===== src/rtl/spi_slave.sv =====
// SPI slave front-end with a 64 x 12-bit register file.
// sclk, cs_n and mosi are oversampled in the sys_clk domain. 32-bit frames
// arrive LSB first. A read frame loads a response word, and that word is
// shifted out on miso during the following frame.
module spi_slave #(
  parameter int SYNC_STAGES = 2,
  parameter int NUM_REGS    = 64,
  parameter int DATA_W      = 12
) (
  input  logic sys_clk,
  input  logic rstn,
  input  logic sclk,
  input  logic cs_n,
  input  logic mosi,
  output logic miso
);

  localparam int ADDR_W = $clog2(NUM_REGS);
  localparam int FRAME_W = 32;
  localparam logic [5:0] CNT_FULL = 6'd32;
  localparam logic [5:0] CNT_SAT  = 6'd33;

  // Synchronizer chains. Index 0 samples the pin, and the top index is the
  // synchronized value. All three chains have the same depth, so mosi stays
  // aligned with the sclk edge that samples it.
  logic [SYNC_STAGES-1:0] sclk_sync;
  logic [SYNC_STAGES-1:0] cs_sync;
  logic [SYNC_STAGES-1:0] mosi_sync;

  logic sclk_s, cs_s, mosi_s;
  logic sclk_d, cs_d;

  logic sclk_rise, cs_rise, cs_fall, frame_active, take_bit;

  logic [FRAME_W-1:0] rx_shift, rx_next;
  logic [5:0]         bit_cnt, cnt_next;
  logic [FRAME_W-1:0] tx_shift;
  logic [FRAME_W-1:0] resp;

  logic [DATA_W-1:0]  regs [NUM_REGS];

  logic               commit;
  logic               rx_rwb;
  logic [ADDR_W-1:0]  rx_addr;
  logic [DATA_W-1:0]  rx_data;

  // Shift the pins into the synchronizer chains. Reset puts the chains in the idle bus state.
  // NOTE: state is registered with non-blocking assignments so every flop
  // samples its pre-edge inputs, independent of statement order.
  always_ff @(posedge sys_clk or negedge rstn) begin
    if (!rstn) begin
      sclk_sync <= '0;
      cs_sync   <= '1;
      mosi_sync <= '0;
    end else begin
      sclk_sync[0] <= sclk;
      cs_sync[0]   <= cs_n;
      mosi_sync[0] <= mosi;
      for (int i = 1; i < SYNC_STAGES; i++) begin
        sclk_sync[i] <= sclk_sync[i-1];
        cs_sync[i]   <= cs_sync[i-1];
        mosi_sync[i] <= mosi_sync[i-1];
      end
    end
  end

  assign sclk_s = sclk_sync[SYNC_STAGES-1];
  assign cs_s   = cs_sync[SYNC_STAGES-1];
  assign mosi_s = mosi_sync[SYNC_STAGES-1];

  // Hold the previous synchronized sclk and cs_n levels for edge detection.
  always_ff @(posedge sys_clk or negedge rstn) begin
    if (!rstn) begin
      sclk_d <= 1'b0;
      cs_d   <= 1'b1;
    end else begin
      sclk_d <= sclk_s;
      cs_d   <= cs_s;
    end
  end

  assign sclk_rise = sclk_s & ~sclk_d;
  assign cs_rise   = cs_s & ~cs_d;
  assign cs_fall   = ~cs_s & cs_d;
  // The frame still counts as open in the cycle where cs_n rises. A final
  // sclk rise detected in that same cycle is therefore taken before the commit.
  assign frame_active = ~cs_s | ~cs_d;
  assign take_bit     = sclk_rise & frame_active;

  // Next receive state: LSB-first shift into bit 31, and a counter that saturates at 33.
  // NOTE: every always_comb output gets a default first, so no path leaves it
  // unassigned and no latch is inferred.
  always_comb begin
    rx_next  = rx_shift;
    cnt_next = bit_cnt;
    if (take_bit) begin
      rx_next = {mosi_s, rx_shift[FRAME_W-1:1]};
      if (bit_cnt != CNT_SAT) cnt_next = bit_cnt + 6'd1;
    end
  end

  assign commit  = cs_rise && (cnt_next == CNT_FULL);
  assign rx_rwb  = rx_next[0];
  assign rx_addr = rx_next[8 +: ADDR_W];
  assign rx_data = rx_next[16 +: DATA_W];

  // Receive shifter and bit counter. The counter clears when cs_n rises.
  always_ff @(posedge sys_clk or negedge rstn) begin
    if (!rstn) begin
      rx_shift <= '0;
      bit_cnt  <= '0;
    end else begin
      rx_shift <= rx_next;
      bit_cnt  <= cs_rise ? 6'd0 : cnt_next;
    end
  end

  // Register file. A committed write frame updates one entry.
  // NOTE: this storage has to read back as zero after reset, so every entry is
  // cleared explicitly. That makes it a flop array rather than a RAM macro.
  always_ff @(posedge sys_clk or negedge rstn) begin
    if (!rstn) begin
      for (int i = 0; i < NUM_REGS; i++) regs[i] <= '0;
    end else if (commit && !rx_rwb) begin
      regs[rx_addr] <= rx_data;
    end
  end

  // Response buffer. A read loads the formatted reply, and a write clears it.
  always_ff @(posedge sys_clk or negedge rstn) begin
    if (!rstn) begin
      resp <= '0;
    end else if (commit) begin
      if (rx_rwb) resp <= {4'h0, regs[rx_addr], 2'b00, rx_addr, 7'h00, 1'b1};
      else        resp <= '0;
    end
  end

  // Transmit shifter. It loads at frame start and advances after the master samples each bit.
  always_ff @(posedge sys_clk or negedge rstn) begin
    if (!rstn) begin
      tx_shift <= '0;
    end else if (cs_fall) begin
      tx_shift <= resp;
    end else if (take_bit) begin
      tx_shift <= {1'b0, tx_shift[FRAME_W-1:1]};
    end
  end

  // miso is gated by the raw chip select so the line is quiet as soon as the master deselects.
  assign miso = ~cs_n & tx_shift[0];

endmodule


===== config.mk =====
export PLATFORM = asap7
export DESIGN_NAME = spi_slave
export DESIGN_NICKNAME = d
export VERILOG_FILES = /design/src/rtl/spi_slave.sv
export SDC_FILE = /design/constraint.sdc
export NUM_CORES = 2
export LEC_CHECK = 0
export ABC_AREA = 1
export ABC_CLOCK_PERIOD_IN_PS = 1030
export BUFFER_PORTS_ARGS = -buffer_cell BUFx2_ASAP7_75t_R
export CORE_AREA = 1 1 49.1 49.3
export CORNER = TC
export DETAILED_ROUTE_END_ITERATION = 10
export DIE_AREA = 0 0 50.1 50.3
export GPL_TIMING_DRIVEN = 0
export PLACE_DENSITY = 0.66
export SYNTH_ARGS = -nofsm -noshare
export SYNTH_HDL_FRONTEND = slang
export SYNTH_SLANG_ARGS = --single-unit

===== constraint.sdc =====
# times in ps, capacitances in fF
create_clock -name sys_clk -period 1030 [get_ports sys_clk]
set_input_delay 154.5 -clock sys_clk [delete_from_list [all_inputs] [get_ports sys_clk]]
set_output_delay 154.5 -clock sys_clk [all_outputs]
set_load 5 [all_outputs]

Word level (Yosys, flattened, before mapping):

Index checks and enable logic that the tools add are counted.

* add/sub/neg operators: 1
* magnitude comparators: 2
* equality and inequality tests: 2
* mux-type cells: 13
* bitwise logic cells: 11
* reduce and logical (&&, ||, !) cells: 5

Operators with widths (count)
* 768-bit bitwise mux: 1
* 12-bit binary-select mux with 6-bit select: 1
* 12-bit demux with 6-bit select: 1
* 32-bit two-way mux: 2
* 28-bit two-way mux: 2
* 12-bit two-way mux: 3
* 6-bit two-way mux: 3
* 7-bit greater-or-equal comparator (second input constant): 1
* 7-bit by 1-bit < comparator with 1-bit output (second input constant): 1
* 6-bit NOT with 7-bit output: 1
* 6-bit by 1-bit adder with 6-bit output (second input constant): 1
* 6-bit == test (second input constant): 1
* 6-bit != test (second input constant): 1
* 1-bit bitwise AND: 5
* 1-bit NOT: 4
* 1-bit logical AND: 3
* 2-bit nonzero test: 1
* 1-bit zero test: 1
* 1-bit OR: 1

* flip-flop bits (word level): 878
* output and inout port bits: 1
* logic and storage cells: 108

Longest topological paths before layout:

* depth after elaboration: 10
* mapped depth: 15
* depth with buffers taken out: 12

Worst setup path before layout:

No wires, ideal clock.

* kind: flip-flop to flip-flop
* from: reg cs_sync[1]
* to: reg regs[469] (netlist bit)
* setup time: 22.7 ps
* arrival time: 451.6 ps
* required time: 1007.3 ps
* slack: 555.7 ps
* cell stages (with the launch flop): 16
* clock period less this slack: 474.3 ps
* cell sequence: DFFASRHQNx1 NOR2x2 INVx3 NAND2x1 BUFx4f NOR2x2 XOR2x2 NAND3x1 NOR2x2 AND2x2 BUFx4f NAND3x1 BUFx3 BUFx2 OAI21x1 NAND2x1

* cells in the longest elaborated chain, start to end: 10
* elaborated cells between the ends (all ways): 17
* those cells by class: 2 x order compare; 1 x eq/ne; 5 x mux; 5 x bitwise; 4 x reduce/logical

Ends and longest elaborated chain
* from (decl): RTL line 27 `logic [SYNC_STAGES-1:0] cs_sync;`
* from (signal, indexed assignment): RTL line 61 `cs_sync[i] <= cs_sync[i-1];`
* 1-bit NOT: RTL line 87 `assign frame_active = ~cs_s | ~cs_d;`
* 1-bit OR: RTL line 87
* 1-bit bitwise AND: RTL line 88 `assign take_bit = sclk_rise & frame_active;`
* 28-bit two-way mux: RTL line 96 `if (take_bit) begin`
* 6-bit NOT with 7-bit output (not written as such): RTL line 125 `regs[rx_addr] <= rx_data;`
* 7-bit greater-or-equal comparator (not written as such) / 7-bit by 1-bit < comparator with 1-bit output (equally long branches): RTL line 125
* 1-bit logical AND (not written as such): RTL line 125
* 12-bit two-way mux (not written as such): RTL line 125
* 12-bit demux with 6-bit select: RTL line 125
* 768-bit bitwise mux: RTL line 125
* to (signal, indexed assignment): RTL line 125
* to (decl): RTL line 40 `logic [DATA_W-1:0] regs [NUM_REGS];`

Several ways; a longest one is shown, not always the timed one.
A chain may end at the register's enable or synchronous reset.

Worst setup path in the final report:

* from: reg cs_sync[1]
* to: reg regs[702] (netlist bit)

Same word-level chain as after synthesis.

==> results.cfg <==
[cts]
cts_tree = done
cts_setup_buffers = 0
insertion_delay_ps = 103
h-tree-depth = 2
clockBufferDepth = 3
clockRootBuffer = BUFx16f
cts_resized = 0
cts_buffers = 52
cts_hold_buf = 0
clkTransAtPathRegs_ps = 15
clock_sinks = 861

[global_route]
grt_pass1_wl_mm = 43.03
grt_max_degree = 88
grt_usage_pct = 14.87
use_m3_pct = 28.25
grt-ovfl-total = 0
grtUsagem2_pct = 31.17
gr-usage-m4_pct = 8.027
grt_pass1_vias = 57313
busiest_layer = M2

[routing]
wl_per_cell_um = 4.086
wl_mm = 32.13
firstDrtPassIters = 7
dr_total_vias = 69290
viasPerCell = 8.810
wl_m2_mm = 9.652
drc_errors = 0
ant_nets = 0
dr_wl_m3_mm = 14.67
m4_length_mm = 5.520
dr.first_iter.drc_count = 1511

[die]
dieWidth_um = 50.10
io_pins = 6
placeableCoreArea_mm2 = 0.002310
die-area_mm2 = 0.002520
floorplan.initialDensity_pct = 38.86
rows = 178
die_h_um = 50.30

[logic_synthesis]
ys_top_cells_by_area = DFFASRHQNx1 36%, OAI21x1 23%, NAND3x1 14%
yosysSeqAreaShare_pct = 36.36
synthArstFlopShare_pct = 100.0
syn_inst = 6447
synth_top_area_share_pct = 36.36
yosysTopAreaCell = DFFASRHQNx1
synth-main-ff-cell = DFFASRHQNx1
yosysWarnings = 1
postSynthAreaPerCell_um2 = 0.1392
synth_seq_cells = 861
syn_area_um2 = 897.6
synth_cell_types = 30

[cells_and_area]
fin_nets = 7383
fin_util_pct = 42.56
drive_gt1_share_pct = 11.05
diodes = 0
area_delta_synth_final_pct = 9.510
final_cells = 7865

[critical_path]
crit_required_ps = 1104
cp-start-kind = flip-flop
arrival_ps = 728
path_class = flip-flop to flip-flop
worst-path-max-fanout = 10
crit_path_end_kind = flip-flop

[placed_design]
io_buffers = 5
post-dp-hpwl_mm = 23.74
routabilityCongestion = 0.6801
dp.cells = 7770

[power_and_ir_drop]
power_density_mw_per_mm2 = 2479
ir_drop_v = 0.002211
total_leakage_power_nw = 700.3

[timing]
setup_violations = 0
rsz0062_at_grt = no
finalMaxSlewViolations = 0
fin_hold_ws_ps = 43.58
fin_crit_sh_pct = 63.48
clock-skew-final_ps = 11.87
tns_ps = 0
fin_crit_ps = 653.8
fmax_mhz = 1529
hold_viol = 0
slew_headroom_pct = 27.24
worst-slew-pin-transition_ps = 232.8

[job]
maxCapViolCount = 0

[status]
outcome = complete, no violations

[hold_path]
hp-class = flip-flop to flip-flop
==> synth_stat cells (all sizes together) (6+ instances only) <==
| cell type | instances |
|---|---|
| AND2 | 7 |
| AND3 | 29 |
| AO21 | 43 |
| AO22 | 6 |
| AO221 | 18 |
| AO32 | 10 |
| AOI21 | 486 |
| BUF | 680 |
| DFFASRHQN | 861 |
| INV | 857 |
| NAND2 | 805 |
| NAND3 | 779 |
| NOR2 | 88 |
| OAI21 | 1762 |
==> stage by stage <==
step	setup slack [ps]	cell area (um2)	power [mW]
after floorplan	555.7	935.2	1.160
after global placement	-1306	948.6	1.418
after detailed placement	386.6	954.0	1.427
after CTS	381.0	983.0	2.396
after global routing	358.7	983.0	2.454
final	376.2	983.0	2.437
==> cell type report <==
cell class              count  area (um2)
well taps                 446       13.01
plain buffers             680       54.33
tie cells                 861       37.66
multi-input cells        4048       479.3
flip-flops and latches    861       326.4
inverters                 857       37.53
clock inverters            13       1.706
repair buffers             17       5.715
clock buffers              82       27.32
fillers                 11096        1327
==> final timing paths <==
path / start / endpoint / slack (ps) / depth (start not counted)
worst max-delay path: cs_sync[1] / regs[702] / 376 / 12
worst min-delay path: cs_sync[0] / cs_sync[1] / 44 / 1
worst max register to register: cs_sync[1] / regs[702] / 376 / 12
worst min register to register: cs_sync[0] / cs_sync[1] / 44 / 1
max in group asynchronous: rstn / regs[427] / 578 / 5
min in group asynchronous: rstn / tx_shift[5] / 60 / 1
==> kinds of logic (layout without fill, tap and decap cells) <==
family / after synthesis / after routing / synth area share (%)
buffers and inverters: 1537 / 1649 / 10.23
xor gates and xnor gates: 2 / 2 / 0.03573
DFF: 861 / 861 / 36.36
AOI/OAI and AO/OA: 2329 / 2329 / 30.19
other: 1 / 861 / 0.004873
and+or+nand+nor: 1717 / 1717 / 23.18
==> power by group <==
part / internal [mW] / switching (mW) / leakage [nW]
clock network: 0.594 / 0.394 / 45.2
registers: 0.551 / 0.00601 / 121
logic: 0.116 / 0.776 / 534
==> flip-flops by register name, indices dropped and copies added (netlist names) <==
| register | cells |
|---|---|
| resp | 19 |
| rx_shift | 32 |
| sclk_d | 1 |
| cs_d | 1 |
| sclk_sync | 2 |
| bit_cnt | 6 |
| tx_shift | 28 |
| cs_sync | 2 |
| mosi_sync | 2 |
| regs | 768 |
==> cells in the final DEF (no fill, tap or decap), drive strengths merged <==
master     instances
OAI21           1762
INV              868
DFFASRHQN        861
TIEHI            861
NAND2            805
NAND3            779
BUF              779
AOI21            486
NOR2              88
AO21              43
AND3              29
AO221             18
AO32              10
AND2               7
AO22               6
OA21               4
OR3                4
NOR3               3
XOR2               2
AND4               2
CKINVDC            2
==> per-layer routing <==
layer	vias to the layer above	share of wire, %
M4	1003	17
M7	-	0.19
M1	22052	-
M3	6566	46
M5	107	6.2
M2	39541	30
M6	21	0.75
==> worst max-delay path: stages (launching register included) <==
cell and delay, ps:
DFFASRHQNx1 78, NOR2x2 36, NOR2x1 48, BUFx2 51, NAND2x1 24, OAI21x1 42
AND3x1 32, BUFx2 38, INVx1 67, BUFx2 77, BUFx2 69, OAI21x1 18
NAND2x1 16
Note: power is estimated with default switching activity, not from simulation.
